File: config.mk
export PLATFORM = asap7
export DESIGN_NAME = mem_arbiter_flat
export DESIGN_NICKNAME = d
export VERILOG_FILES = /design/src/rtl/mem_arbiter_pkg.sv /design/src/rtl/mem_arbiter_if.sv /design/src/rtl/mem_arbiter_sram_seq.sv /design/src/rtl/mem_arbiter.sv /design/src/flat_wrapper.sv
export SDC_FILE = /design/constraint.sdc
export NUM_CORES = 1
export LEC_CHECK = 0
export CORE_MARGIN = 1
export CORE_UTILIZATION = 56
export CORNER = BC
export CTS_BUF_LIST = BUFx8_ASAP7_75t_R BUFx16f_ASAP7_75t_R
export CTS_CLUSTER_SIZE = 28
export DETAILED_ROUTE_END_ITERATION = 6
export DONT_BUFFER_PORTS = 1
export PLACE_DENSITY = 0.84
export SYNTH_ARGS = -nofsm -noshare
export SYNTH_HDL_FRONTEND = slang
export SYNTH_SLANG_ARGS = --single-unit
File: constraint.sdc
# times in ps, capacitances in fF
create_clock -name clk -period 150 [get_ports clk]
set_clock_uncertainty 10 [all_clocks]
set_input_delay 15 -clock clk [delete_from_list [all_inputs] [get_ports clk]]
set_output_delay 15 -clock clk [all_outputs]
set_load 2 [all_outputs]
File: src/rtl/mem_arbiter_pkg.sv
// mem_arbiter_pkg: shared definitions for the IF/MEM SRAM arbiter.
//   - RegValueW : pipeline register value width (data and instruction width)
//   - AddrW     : SRAM word-address width
//   - NopWord   : instruction word handed to IF when it is not being served
//   - arb_state_e : sequencer states (idle, read, three-phase write)
//   - owner_e     : which requester owns the transfer in flight
package mem_arbiter_pkg;

  localparam int unsigned RegValueW = 16;
  localparam int unsigned AddrW     = 16;

  localparam logic [RegValueW-1:0] NopWord = 16'h0800;

  typedef enum logic [2:0] {
    ArbIdle,
    ArbRd,
    ArbWrSetup,
    ArbWrPulse,
    ArbWrHold
  } arb_state_e;

  typedef enum logic {
    OwnIf,
    OwnMem
  } owner_e;

endpackage

File: src/rtl/mem_arbiter_if.sv
// mem_arbiter_if: pipeline-side bus between the IF/MEM stages and mem_arbiter.
//   IF  : if_req, if_addr -> ; <- if_data, if_valid
//   MEM : mem_rd, mem_wr, mem_addr, mem_wdata -> ; <- mem_rdata, mem_valid
//   stall <- pipeline freeze request
// Modports: master = pipeline stages, slave = arbiter.
interface mem_arbiter_if #(
  parameter int unsigned ADDR_W = 16,
  parameter int unsigned DATA_W = 16
);

  logic              if_req;
  logic [ADDR_W-1:0] if_addr;
  logic [DATA_W-1:0] if_data;
  logic              if_valid;

  logic              mem_rd;
  logic              mem_wr;
  logic [ADDR_W-1:0] mem_addr;
  logic [DATA_W-1:0] mem_wdata;
  logic [DATA_W-1:0] mem_rdata;
  logic              mem_valid;

  logic              stall;

  modport master (
    output if_req, if_addr, mem_rd, mem_wr, mem_addr, mem_wdata,
    input  if_data, if_valid, mem_rdata, mem_valid, stall
  );

  modport slave (
    input  if_req, if_addr, mem_rd, mem_wr, mem_addr, mem_wdata,
    output if_data, if_valid, mem_rdata, mem_valid, stall
  );

endinterface

File: src/rtl/mem_arbiter_sram_seq.sv
// mem_arbiter_sram_seq: SRAM sequencer (sram_seq) for mem_arbiter.
// Accepts one granted request while idle and runs it to completion:
//   read : IDLE -> RD -> IDLE, data captured at the closing edge of RD
//   write: IDLE -> WR_SETUP -> WR_PULSE -> WR_HOLD -> IDLE, we_n low only in WR_PULSE
// Ports:
//   clk, rst (sync, active-low)
//   gnt_valid/gnt_wr/gnt_owner/gnt_addr/gnt_wdata : granted request from the front end
//   idle                 : sequencer is in IDLE
//   if_data/if_valid     : captured instruction and its one-cycle valid
//   mem_rdata/mem_valid  : captured load data; valid also flags store completion
//   ram_addr/ram_dout/ram_drive/ram_en_n/ram_oe_n/ram_we_n : registered SRAM pins
//   ram_din              : SRAM read data
module mem_arbiter_sram_seq
  import mem_arbiter_pkg::*;
#(
  parameter int unsigned       ADDR_W   = AddrW,
  parameter int unsigned       DATA_W   = RegValueW,
  parameter logic [DATA_W-1:0] NOP_WORD = NopWord
) (
  input  logic              clk,
  input  logic              rst,
  input  logic              gnt_valid,
  input  logic              gnt_wr,
  input  owner_e            gnt_owner,
  input  logic [ADDR_W-1:0] gnt_addr,
  input  logic [DATA_W-1:0] gnt_wdata,
  output logic              idle,
  output logic [DATA_W-1:0] if_data,
  output logic              if_valid,
  output logic [DATA_W-1:0] mem_rdata,
  output logic              mem_valid,
  output logic [ADDR_W-1:0] ram_addr,
  output logic [DATA_W-1:0] ram_dout,
  input  logic [DATA_W-1:0] ram_din,
  output logic              ram_drive,
  output logic              ram_en_n,
  output logic              ram_oe_n,
  output logic              ram_we_n
);

  arb_state_e        state_q;
  owner_e            owner_q;
  logic [ADDR_W-1:0] ram_addr_q;
  logic [DATA_W-1:0] ram_dout_q;
  logic              drive_q, en_n_q, oe_n_q, we_n_q;
  logic [DATA_W-1:0] if_data_q, mem_rdata_q;
  logic              if_valid_q, mem_valid_q;

  always_ff @(posedge clk) begin
    if (!rst) begin
      // Reset also aborts a write in flight; we_n returns high with the rest.
      state_q     <= ArbIdle;
      owner_q     <= OwnIf;
      ram_addr_q  <= '0;
      ram_dout_q  <= '0;
      drive_q     <= 1'b0;
      en_n_q      <= 1'b1;
      oe_n_q      <= 1'b1;
      we_n_q      <= 1'b1;
      if_data_q   <= NOP_WORD;
      mem_rdata_q <= '0;
      if_valid_q  <= 1'b0;
      mem_valid_q <= 1'b0;
    end else begin
      if_valid_q  <= 1'b0;
      mem_valid_q <= 1'b0;
      unique case (state_q)
        ArbIdle: begin
          if (gnt_valid) begin
            ram_addr_q <= gnt_addr;
            owner_q    <= gnt_owner;
            en_n_q     <= 1'b0;
            if (gnt_wr) begin
              ram_dout_q <= gnt_wdata;
              drive_q    <= 1'b1;
              state_q    <= ArbWrSetup;
            end else begin
              oe_n_q  <= 1'b0;
              state_q <= ArbRd;
            end
          end
        end
        ArbRd: begin
          if (owner_q == OwnMem) begin
            mem_rdata_q <= ram_din;
            mem_valid_q <= 1'b1;
          end else begin
            if_data_q  <= ram_din;
            if_valid_q <= 1'b1;
          end
          oe_n_q  <= 1'b1;
          en_n_q  <= 1'b1;
          state_q <= ArbIdle;
        end
        ArbWrSetup: begin
          we_n_q  <= 1'b0;
          state_q <= ArbWrPulse;
        end
        ArbWrPulse: begin
          we_n_q  <= 1'b1;
          state_q <= ArbWrHold;
        end
        ArbWrHold: begin
          drive_q     <= 1'b0;
          en_n_q      <= 1'b1;
          mem_valid_q <= 1'b1;
          state_q     <= ArbIdle;
        end
        default: begin
          state_q <= ArbIdle;
        end
      endcase
    end
  end

  assign idle      = (state_q == ArbIdle);
  assign if_data   = if_data_q;
  assign if_valid  = if_valid_q;
  assign mem_rdata = mem_rdata_q;
  assign mem_valid = mem_valid_q;
  assign ram_addr  = ram_addr_q;
  assign ram_dout  = ram_dout_q;
  assign ram_drive = drive_q;
  assign ram_en_n  = en_n_q;
  assign ram_oe_n  = oe_n_q;
  assign ram_we_n  = we_n_q;

endmodule

File: src/rtl/mem_arbiter.sv
// mem_arbiter: shares one external SRAM between instruction fetch (IF) and the
// data memory stage (MEM). Priority mem_wr > mem_rd > if_req; one transfer at a time.
// Ports:
//   clk, rst (sync, active-low)
//   bus      : mem_arbiter_if.slave (IF/MEM request, response, stall)
//   ram_addr, ram_dout, ram_drive, ram_en_n, ram_oe_n, ram_we_n : SRAM pins (registered)
//   ram_din  : SRAM read data; the tristate itself is resolved above this block
// Build option:
//   MEM_ARB_NOP_INJECT_EN : if_data reads NOP_WORD whenever if_valid is low,
//                           otherwise if_data holds the last fetched instruction.
module mem_arbiter
  import mem_arbiter_pkg::*;
#(
  parameter int unsigned       ADDR_W   = AddrW,
  parameter int unsigned       DATA_W   = RegValueW,
  parameter logic [DATA_W-1:0] NOP_WORD = NopWord
) (
  input  logic              clk,
  input  logic              rst,
  mem_arbiter_if.slave      bus,
  output logic [ADDR_W-1:0] ram_addr,
  output logic [DATA_W-1:0] ram_dout,
  input  logic [DATA_W-1:0] ram_din,
  output logic              ram_drive,
  output logic              ram_en_n,
  output logic              ram_oe_n,
  output logic              ram_we_n
);

  logic              any_req;
  logic              mem_sel;
  logic              gnt_wr;
  owner_e            gnt_owner;
  logic [ADDR_W-1:0] gnt_addr;
  logic              idle;
  logic [DATA_W-1:0] if_data_raw;
  logic              if_valid;

  // Arbitration front end; the sequencer only looks at it while idle.
  // A simultaneous mem_rd is ignored when mem_wr is set.
  always_comb begin
    any_req   = bus.mem_wr | bus.mem_rd | bus.if_req;
    mem_sel   = bus.mem_wr | bus.mem_rd;
    gnt_wr    = bus.mem_wr;
    gnt_owner = mem_sel ? OwnMem : OwnIf;
    gnt_addr  = mem_sel ? bus.mem_addr : bus.if_addr;
  end

  mem_arbiter_sram_seq #(
    .ADDR_W   (ADDR_W),
    .DATA_W   (DATA_W),
    .NOP_WORD (NOP_WORD)
  ) u_sram_seq (
    .clk       (clk),
    .rst       (rst),
    .gnt_valid (any_req),
    .gnt_wr    (gnt_wr),
    .gnt_owner (gnt_owner),
    .gnt_addr  (gnt_addr),
    .gnt_wdata (bus.mem_wdata),
    .idle      (idle),
    .if_data   (if_data_raw),
    .if_valid  (if_valid),
    .mem_rdata (bus.mem_rdata),
    .mem_valid (bus.mem_valid),
    .ram_addr  (ram_addr),
    .ram_dout  (ram_dout),
    .ram_din   (ram_din),
    .ram_drive (ram_drive),
    .ram_en_n  (ram_en_n),
    .ram_oe_n  (ram_oe_n),
    .ram_we_n  (ram_we_n)
  );

  // A pending request stalls even in its own valid cycle until the requester drops it.
  assign bus.stall    = !idle || any_req;
  assign bus.if_valid = if_valid;

`ifdef MEM_ARB_NOP_INJECT_EN
  // IF/ID latches a bubble on every cycle without a fresh instruction.
  assign bus.if_data = if_valid ? if_data_raw : NOP_WORD;
`else
  assign bus.if_data = if_data_raw;
`endif

endmodule

File: src/flat_wrapper.sv
// flat-port wrapper written by rule: the top's interface ports become plain ports
module mem_arbiter_flat import mem_arbiter_pkg::*;
#(
  parameter int unsigned       ADDR_W   = AddrW,
  parameter int unsigned       DATA_W   = RegValueW,
  parameter logic [DATA_W-1:0] NOP_WORD = NopWord
)
  (clk, rst, ram_addr, ram_dout, ram_din, ram_drive, ram_en_n, ram_oe_n, ram_we_n, bus_if_req, bus_if_addr, bus_mem_rd, bus_mem_wr, bus_mem_addr, bus_mem_wdata, bus_if_data, bus_if_valid, bus_mem_rdata, bus_mem_valid, bus_stall);
  mem_arbiter_if #(.ADDR_W(ADDR_W), .DATA_W(DATA_W)) bus_i ();
  input  logic clk;
  input  logic rst;
  output logic [ADDR_W-1:0] ram_addr;
  output logic [DATA_W-1:0] ram_dout;
  input  logic [DATA_W-1:0] ram_din;
  output logic ram_drive;
  output logic ram_en_n;
  output logic ram_oe_n;
  output logic ram_we_n;
  input wire logic [$bits(bus_i.if_req)-1:0] bus_if_req;
  input wire logic [$bits(bus_i.if_addr)-1:0] bus_if_addr;
  input wire logic [$bits(bus_i.mem_rd)-1:0] bus_mem_rd;
  input wire logic [$bits(bus_i.mem_wr)-1:0] bus_mem_wr;
  input wire logic [$bits(bus_i.mem_addr)-1:0] bus_mem_addr;
  input wire logic [$bits(bus_i.mem_wdata)-1:0] bus_mem_wdata;
  output wire logic [$bits(bus_i.if_data)-1:0] bus_if_data;
  output wire logic [$bits(bus_i.if_valid)-1:0] bus_if_valid;
  output wire logic [$bits(bus_i.mem_rdata)-1:0] bus_mem_rdata;
  output wire logic [$bits(bus_i.mem_valid)-1:0] bus_mem_valid;
  output wire logic [$bits(bus_i.stall)-1:0] bus_stall;
  assign bus_i.if_req = bus_if_req;
  assign bus_i.if_addr = bus_if_addr;
  assign bus_i.mem_rd = bus_mem_rd;
  assign bus_i.mem_wr = bus_mem_wr;
  assign bus_i.mem_addr = bus_mem_addr;
  assign bus_i.mem_wdata = bus_mem_wdata;
  assign bus_if_data = bus_i.if_data;
  assign bus_if_valid = bus_i.if_valid;
  assign bus_mem_rdata = bus_i.mem_rdata;
  assign bus_mem_valid = bus_i.mem_valid;
  assign bus_stall = bus_i.stall;
  mem_arbiter #(.ADDR_W(ADDR_W), .DATA_W(DATA_W), .NOP_WORD(NOP_WORD)) u_core (.clk(clk), .rst(rst), .bus(bus_i), .ram_addr(ram_addr), .ram_dout(ram_dout), .ram_din(ram_din), .ram_drive(ram_drive), .ram_en_n(ram_en_n), .ram_oe_n(ram_oe_n), .ram_we_n(ram_we_n));
endmodule
==> impl_metrics.tcl, run 1 <==
set metrics [dict create \
    status "complete, but fails checks" \
    violations "negative setup slack" \
    drv_cap 0 \
    grt_pass1_wl_um 1890 \
    finalSetupViolCount 69 \
    start_util_pct 57.0 \
    grtUsageTotal_pct 11.9 \
    holdPathStages 3 \
    clk_pin_slew_ps 12 \
    placed_area_um2 49.5 \
    gp_congestion 0.545 \
    fin_tns_setup_ps -923 \
    start_kind "flip-flop" \
    grt_pass1_vias 3887 \
    cp_data_required_time_ps 178 \
    fin_nets 564 \
    powerDensity_mw_per_mm2 33000 \
    max_freq_mhz 5900 \
    wl_per_cell_um 2.21 \
    rsz0062_at_grt "yes" \
    drt_pass1_iterations 4 \
    irDropWorstVdd_v 0.00970 \
    crit_fanout 6 \
    hp-class "in -> reg" \
    fp.coreArea_um2 84.8 \
    viasPerCell 7.24 \
    slew_headroom_pct 53.1 \
    grt_max_degree 72 \
    hpwl_um 753 \
    wl_m2_um 391 \
    seq_area_frac_synth_pct 44.7 \
    ys_ff_latch 74 \
    finalMaxSlewViolations 0 \
    via_count 4111 \
    leakagePower_nw 40.0 \
    syn-instance-count 379 \
    clk_latency_ps 40 \
    htreeDepth 3 \
    drive_gt1_share_pct 54.2 \
    finalHoldViolations 0 \
    fin_ws_ps -19.4 \
    period_minus_slack_ps 169 \
    netlist_area_um2 48.3 \
    cp-end-kind "flip-flop" \
    antennaDiodeCount 0 \
    crit_arrival_ps 197 \
    synthDistinctLibCells 25 \
    hp-start "ram_din[15]" \
    wl_um 1250 \
    ff2ff_path_depth 6 \
    worst_pin_slew_ps 150 \
    critPathLaunch "u_core.u_sram_seq.state_q[2]" \
    io_pins 140 \
    grt_overflow 0 \
    synth_area_per_cell_um2 0.127 \
    cts.sinks 74 \
    dieArea_um2 127 \
    syn_nets 448 \
    timing.final.crit_share_pct 113 \
    dr_wl_m3_um 589 \
    clock-root-buffer "BUFx8" \
    yosysWarningCount 1 \
    final_cell_mix "105 x BUFx2, 75 x INVx1, 73 x DFFHQNx1, 64 x OA211x2, 36 x AO21x1" \
    r2r_slack_ps -19 \
    layout-area-overhead-vs-synth_pct 28.6 \
    fp.dieH_um 11.3 \
    final_antenna_net_count 0 \
    port_buffers 0 \
    die_w_um 11.3 \
    regToRegStartpoint "u_core.u_sram_seq.state_q[2]" \
    row_count 34 \
    crit_type "reg -> reg" \
    cts_buffer_depth 2 \
    cts_tree "done" \
    cts_buffers 9 \
    final_common_cell "BUFx2" \
    dr_wl_m4_um 184 \
    fin_area_um2 62.1 \
    drtIter0Drc 138 \
    drc 0 \
]
## cell families (layout without fill, tap and decap cells)
kind of cell	after synthesis	count (layout)	synth area share, %
xor+xnor	1	1	0.332
buf+inv	109	225	12.9
compound gates	126	126	27.9
flops	74	74	44.7
simple gates	69	74	14.2
## flip-flops by register name (all words and copies together), names as in the netlist
signal	flops
u_core.u_sram_seq.state_q	3
u_core.u_sram_seq.if_valid	1
u_core.u_sram_seq.ram_dout	16
u_core.u_sram_seq.mem_rdata	16
u_core.u_sram_seq.ram_we_n	1
u_core.u_sram_seq.mem_valid	1
u_core.u_sram_seq.ram_en_n	1
u_core.u_sram_seq.ram_oe_n	1
u_core.u_sram_seq.if_data	16
u_core.u_sram_seq.ram_drive	1
u_core.u_sram_seq.ram_addr	16
u_core.u_sram_seq.owner_q	1
## layout make-up
cell class                 instances  area, um2
clock buffer                      11       2.07
clock inverter                     5      0.306
fill                             337       22.7
inverter                          76       3.41
multi-input combinational        201       21.5
sequential                        74       21.6
tap                               68       1.98
timing repair buffer             133       11.2
## repair_timing
item / in CTS / in global routing
setup buffers: 8 / 2
setup endpoints to repair: 67 / 70
hold buffers: 101 / 4
pin swaps: 10 / 27
gates resized for setup: 18 / 10
hold endpoints to repair: 74 / 1
gates cloned: 8 / 1
## worst paths after layout
check	endpoint
min reg2reg	u_core.u_sram_seq.ram_oe_n
max	u_core.u_sram_seq.mem_rdata[6]
min	u_core.u_sram_seq.mem_rdata[15]
max reg2reg	u_core.u_sram_seq.mem_rdata[6]
## layer usage
metal | global-route usage (%) | share of wire, % | vias to the layer above
M7 | 0 | 0 | -
M6 | 0 | 0 | 0
M5 | 4.83 | 6.9 | 0
M4 | 5.04 | 15 | 99
M3 | 23.9 | 47 | 399
M2 | 24.4 | 31 | 2070
M1 | - | - | 1543
## worst max-delay path, stage by stage, from the launching register on
cell	delay, ps
DFFHQNx1	43
BUFx6f	16
BUFx6f	12
NAND2x2	12
BUFx3	20
OR4x1	26
OA211x2	26
## cell usage after synthesis
master | number | area share [%]
AND2x2 | 4 | 0.72
AND3x1 | 6 | 1.1
AND3x4 | 1 | 0.42
AND4x1 | 1 | 0.21
AND4x2 | 1 | 0.24
AO21x1 | 36 | 6.5
AO221x1 | 1 | 0.30
AO31x2 | 1 | 0.48
AOI21x1 | 1 | 0.24
BUFx2 | 23 | 3.5
BUFx3 | 3 | 0.54
BUFx4f | 1 | 0.24
BUFx6f | 6 | 1.8
DFFHQNx1 | 74 | 45
INVx1 | 76 | 6.9
NAND2x1 | 1 | 0.18
NAND2x2 | 3 | 0.91
NOR2x1 | 1 | 0.18
OA211x2 | 64 | 15
OA21x2 | 22 | 4.6
OAI21x1 | 1 | 0.24
OR2x2 | 16 | 2.9
OR3x1 | 3 | 0.54
OR4x1 | 32 | 6.8
XOR2x2 | 1 | 0.33
## where the power goes
part / total, mW / switching [mW] / internal (mW)
clock network: 0.653 / 0.280 / 0.373
logic: 0.524 / 0.252 / 0.272
registers: 0.870 / 0.0223 / 0.848
## metrics by stage
| stage | power [mW] | worst slack (ps) | utilization (%) | hold WS, ps | cells |
|---|---|---|---|---|---|
| 2_1_floorplan | 1.27 | -16.0 | - | 16.1 | 379 |
| 3_5_place_dp | 1.28 | -14.9 | 58.4 | 11.3 | 430 |
| 5_1_grt | 2.09 | -21.6 | 73.3 | 0.223 | 568 |
| 4_1_cts | 2.03 | -16.7 | 72.5 | -16.7 | 563 |
| 6_report | 2.05 | -19.4 | 73.3 | 0.959 | 568 |
| 3_3_place_gp | 1.28 | -13.2 | 58.4 | 12.0 | 430 |
Note: power is estimated with default switching activity, not from simulation.
==> run 2: changes to the inputs <==
- TNS_END_PERCENT: default -> 30
==> run 2 against run 1 <==
The run still ends with negative setup slack unresolved. Design area rose by 1.5%. Sequential cell count did not move. Sequential share of layout area fell by 0.49 points. Die area did not move. Wire length rose by 4.2%. Via count rose by 2.0%. Sequential power barely moved. Critical path type unchanged. Global-route usage barely moved. Clock power rose by 20%. Critical path depth fell by 1. Critical endpoint is now u_core.u_sram_seq.ram_addr[7].
==> impl_metrics.tcl, run 2 (synthesized netlist as in run 1, its figures left out) <==
set metrics [dict create \
    status "complete, but fails checks" \
    violations "negative setup slack" \
    wl_per_cell_um 2.29 \
    finalSetupViolCount 68 \
    grt_max_degree 72 \
    grt_overflow 0 \
    antennaDiodeCount 0 \
    grtUsageTotal_pct 11.9 \
    final_cells 571 \
    hp-class "in -> reg" \
    crit_type "reg -> reg" \
    gp_congestion 0.544 \
    port_buffers 0 \
    drc 0 \
    final_util_pct 74.4 \
    layout-area-overhead-vs-synth_pct 30.5 \
    final_common_cell "BUFx2" \
    dp_cells 433 \
    crit_arrival_ps 198 \
    worst_pin_slew_ps 166 \
    fp.dieH_um 11.3 \
    drtIter0Drc 107 \
    drv_cap 0 \
    hpwl_um 733 \
    start_kind "flip-flop" \
    slew_headroom_pct 48.1 \
    max_freq_mhz 5900 \
    grt_pass1_wl_um 1900 \
    grt_pass1_vias 3817 \
    cp-end-kind "flip-flop" \
    wl_um 1310 \
    start_util_pct 57.0 \
    cts_tree "done" \
    clk_latency_ps 40 \
    io_pins 140 \
    clock-root-buffer "BUFx8" \
    cts.sinks 74 \
    fin_nets 567 \
    fp.coreArea_um2 84.8 \
    period_minus_slack_ps 169 \
    clk_pin_slew_ps 14 \
    cp_data_required_time_ps 179 \
    rsz0062_at_grt "yes" \
    row_count 34 \
    leakagePower_nw 40.8 \
    viasPerCell 7.34 \
    via_count 4193 \
    final_cell_mix "106 x BUFx2, 75 x INVx1, 72 x DFFHQNx1, 64 x OA211x2, 36 x AO21x1" \
    cts_buffers 9 \
    crit_fanout 6 \
    drive_gt1_share_pct 54.9 \
    powerDensity_mw_per_mm2 34600 \
    final_antenna_net_count 0 \
    fin_ws_ps -19.4 \
    irDropWorstVdd_v 0.0129 \
    die_w_um 11.3 \
    drt_pass1_iterations 4 \
    htreeDepth 3 \
    finalHoldViolations 0 \
    finalMaxSlewViolations 0 \
    cts_buffer_depth 2 \
    timing.final.crit_share_pct 113 \
    dieArea_um2 127 \
]
run 2: cell count changes in the layout (fill, tap and decap cells not counted), sizes merged:
cell	delta
AND3	+1
INV	-2
BUF	+3
CKINVDC	+1
run 2: where the power goes:
part / switching [mW] / total [mW] / internal (mW)
sequential: 0.0230 / 0.869 / 0.846
clock: 0.313 / 0.783 / 0.469
combinational: 0.257 / 0.530 / 0.273
run 2: path summary, 6_finish.rpt:
check,slack [ps],cells past startpoint,from,to
max reg2reg,-19,5,u_core.u_sram_seq.state_q[0],u_core.u_sram_seq.ram_addr[7]
min,2,3,ram_din[9],u_core.u_sram_seq.mem_rdata[9]
max,-19,5,u_core.u_sram_seq.state_q[0],u_core.u_sram_seq.ram_addr[7]
min reg2reg,25,1,u_core.u_sram_seq.ram_oe_n,u_core.u_sram_seq.ram_oe_n
run 2: metrics by stage:
stage / setup TNS, ps / setup WS, ps / cell area, um2 / power, mW / hold slack [ps]
4_1_cts: -698 / -17.7 / 61.9 / 2.15 / -15.0
5_1_grt: -868 / -21.1 / 63.0 / 2.22 / 0.752
3_5_place_dp: -800 / -14.8 / 49.8 / 1.29 / 12.1
6_report: -712 / -19.4 / 63.0 / 2.18 / 2.05
3_3_place_gp: -706 / -13.5 / 49.8 / 1.28 / 12.1
2_1_floorplan: -604 / -16.2 / 48.7 / 1.26 / 16.1
run 2: layer usage:
layer | routed length [um] | up-vias | global-route usage [%] | part of all wire (%)
M1 | - | 1551 | - | -
M2 | 389 | 2117 | 24.3 | 30
M3 | 618 | 425 | 23.9 | 47
M4 | 198 | 100 | 5.39 | 15
M5 | 99 | 0 | 4.56 | 7.6
M6 | 0 | 0 | 0 | 0
M7 | 0 | - | 0 | 0
run 2: cell type report:
type                    count  area [um2]
flip-flops and latches     74        21.6
fillers                   334        21.7
clock inverters             4       0.583
multi-input cells         202        21.7
repair buffers            135        11.3
inverters                  76        3.34
clock buffers              12        2.54
well taps                  68        1.98
run 2: critical path: stages (launching register included):
cell      delay (ps)
DFFHQNx2          51
BUFx6f            20
AND3x4            25
BUFx3             18
AO21x1            16
OA211x2           25
run 2: repair_timing:
action | 4_1_cts | 5_1_grt
gates cloned | 6 | 4
pin swaps | 3 | 17
setup buffers | 5 | 1
gates resized for setup | 14 | 9
hold endpoints to repair | 74 | 3
setup endpoints to repair | 68 | 69
hold buffers | 101 | 5
==> run 3: changes to the inputs <==
- ABC_AREA: default -> 1
- CORE_UTILIZATION: 56 -> 57
- PLACE_DENSITY: 0.84 -> 0.85
==> run 3 against run 2 <==
The run still ends with negative setup slack unresolved. First-iteration DRC count fell by 2.8%. Synthesized cell count rose by 23%. Combinational power rose by 16%. Clock power fell by 25%. Non-clock buffer count rose by 72. Critical path depth did not move. Largest cell class unchanged. Sequential power fell by 3.7%. Wire length rose by 11%. Design area rose by 24%. Worst hold slack improved by 0.52 ps. Largest power group unchanged. Die area rose by 17%. Power fell by 6.5%.
==> impl_metrics.tcl, run 3 <==
set metrics [dict create \
    status "complete, but fails checks" \
    violations "negative setup slack" \
    pwr-share-clk_pct 28.9 \
    max_freq_mhz 5790 \
    slowest_stage "DFFHQNx2" \
    finalMaxSlewViolations 0 \
    final_util_pct 76.5 \
    placed_area_um2 62.8 \
    async_flop_share_pct 0 \
    switching_power_mw 0.662 \
    wl_m2_um 413 \
    start_util_pct 58.6 \
    cp_data_required_time_ps 125 \
    row_count 37 \
    netlist_area_um2 59.7 \
    synth_area_leaders "DFFHQNx1 36%, OAI21x1 19%, AOI21x1 13%" \
    cts_tree "done" \
    power_mw 2.04 \
    port_buffers 0 \
    drive_gt1_share_pct 36.6 \
    fp.coreArea_um2 102 \
    combPwrFrac_pct 30.1 \
    place_ws_ps -14.7 \
    io_pins 140 \
    syn_nets 534 \
    crit_cells 5 \
    crit_arrival_ps 148 \
    synth_comb_area_leader "compound AO/OA/AOI/OAI gates" \
    synthDistinctLibCells 25 \
    ff2ff_path_depth 8 \
    holdPathStages 4 \
    clk_pin_slew_ps 12 \
    power.internal_mw 1.38 \
    crit_path_cell_trace "BUFx6f, NAND2x2, NOR2x2, NAND2x1, BUFx3" \
    layout-area-overhead-vs-synth_pct 30.6 \
    synth_top_flop_cell "DFFHQNx1" \
    drtIter0Drc 104 \
    crit_type "reg -> out" \
    powerDensity_mw_per_mm2 26200 \
    via_count 4770 \
    crit_fanout 2 \
    synth_compound_area_share_pct 33.1 \
    finalSetupViolCount 70 \
    grt_pass1_vias 4425 \
    cts.sinks 74 \
    cts_buffers 9 \
    viasPerCell 6.58 \
    wl_um 1450 \
    dr_wl_m3_um 767 \
    drc 0 \
    grt_pass1_wl_um 2090 \
    antennaDiodeCount 0 \
    final_common_cell "BUFx2" \
    fin_nets 715 \
    synth.most_common_cell "OAI21x1" \
    synth_top_area_share_pct 36.1 \
    final_antenna_net_count 0 \
    synth-simple-area-share_pct 18.4 \
    drv_cap 0 \
    ys_ff_latch 74 \
    hpwl_um 885 \
    drt_pass1_iterations 4 \
    rsz0062_at_grt "yes" \
    slowest_delay_ps 44 \
    die_w_um 12.2 \
    switching_share_pct 32.5 \
    p_seq_share_pct 41.0 \
    final_cell_mix "169 x BUFx2, 99 x OAI21x1, 95 x INVx1, 73 x DFFHQNx1, 65 x AOI21x1" \
    grtUsageTotal_pct 10.9 \
    grt_max_degree 34 \
    synth-adder-area-share_pct 0 \
    htreeDepth 3 \
    seq_area_frac_synth_pct 36.1 \
    finalHoldViolations 0 \
    crit_buf_inv 2 \
    dr_wl_m4_um 186 \
    cp_top_family "flip-flops" \
    cts_buffer_depth 2 \
    yosysWarningCount 1 \
    hp-class "in -> reg" \
    leakagePower_nw 46.4 \
    clk_latency_ps 40 \
    timing.final.crit_share_pct 115 \
    start_kind "flip-flop" \
    clock-root-buffer "BUFx8" \
    synth_xor_area_share_pct 0 \
    fin_area_um2 78.0 \
    cp-end-kind "primary output" \
    slew_headroom_pct 45.5 \
    wl_per_cell_um 2.00 \
    fp.dieH_um 12.2 \
    synth_top_area_cell "DFFHQNx1" \
    fin_ws_ps -22.8 \
    worst_pin_slew_ps 174 \
    syn-instance-count 465 \
    dieArea_um2 150 \
    synth_common_cells "99 x OAI21x1, 93 x INVx1, 74 x DFFHQNx1, 65 x AOI21x1, 37 x NAND2x1" \
    period_minus_slack_ps 173 \
    irDropWorstVdd_v 0.0122 \
    gp_congestion 0.534 \
    grt_overflow 0 \
    synth_area_per_cell_um2 0.128 \
]
run 3: cell count changes in the layout (fill, tap and decap cells not counted), moves of 5 or more:
cell | before | now
AND3x4 | 5 | 0
AO21x1 | 36 | 2
AOI21x1 | 1 | 65
BUFx2 | 106 | 169
BUFx3 | 13 | 18
INVx1 | 75 | 95
NAND2x1 | 0 | 36
NAND3x1 | 0 | 33
NOR2x1 | 1 | 6
OA211x2 | 64 | 2
OA21x2 | 22 | 2
OAI21x1 | 1 | 99
OR2x2 | 16 | 0
OR4x1 | 32 | 0
run 3: timing repair:
item | in CTS | in global routing
pin swaps | 1 | 1
hold endpoints to repair | 74 | 33
hold buffers | 114 | 55
setup endpoints to repair | 70 | 70
cloned | 1 | 0
setup buffers | 4 | 0
gates resized for setup | 11 | 0
run 3: cells by family after synthesis:
logic type,Yosys count
flops,74
buf+inv,132
compound gates,170
simple gates,89
run 3: layer usage:
metal / track usage [%] / up-vias / share of wire [%]
M1: - / 1837 / -
M2: 19.2 / 2503 / 29
M7: 0 / - / 0
M5: 4.70 / 2 / 5.5
M3: 23.4 / 342 / 53
M4: 6.07 / 86 / 13
M6: 0 / 0 / 0
run 3: final timing paths:
kind / startpoint / to / slack, ps
hold / removal: bus_mem_wr / u_core.u_sram_seq.ram_en_n / 3
setup reg to reg: u_core.u_sram_seq.state_q[2] / u_core.u_sram_seq.if_data[10] / -16
hold reg to reg: u_core.u_sram_seq.ram_oe_n / u_core.u_sram_seq.ram_oe_n / 26
setup / recovery: u_core.u_sram_seq.state_q[1] / bus_stall / -23
run 3: cell type report:
cell class | count | area (um2)
clock buffers | 10 | 1.75
fillers | 378 | 24.0
repair buffers | 207 | 17.1
flip-flops and latches | 74 | 21.6
multi-input cells | 259 | 30.8
clock inverters | 6 | 0.321
inverters | 95 | 4.23
well taps | 74 | 2.16
run 3: metrics by stage:
| stage | setup TNS [ps] | hold WS [ps] | cells |
|---|---|---|---|
| 2_1_floorplan | -483 | 7.01 | 465 |
| 3_5_place_dp | -715 | 7.65 | 535 |
| 3_3_place_gp | -610 | 7.63 | 535 |
| 5_1_grt | -1073 | 2.68 | 725 |
| 4_1_cts | -615 | -22.6 | 670 |
| 6_report | -810 | 2.57 | 725 |
run 3: worst register-to-register path: cells and delay by family (launching register included):
kind | cells | stage delay (ps)
AOI/OAI and AO/OA | 1 | 9
and+or+nand+nor | 3 | 31
DFF | 1 | 40
buffers and inverters | 4 | 63
run 3: power by group through the flow:
stage               Combinational (mW)  Sequential, mW  Clock [mW]
finish                           0.614           0.837       0.589
global route                     0.638           0.838       0.611
CTS                              0.573           0.837       0.587
detailed placement               0.464           0.860           0
global placement                 0.459           0.859           0
floorplan                        0.412           0.856           0
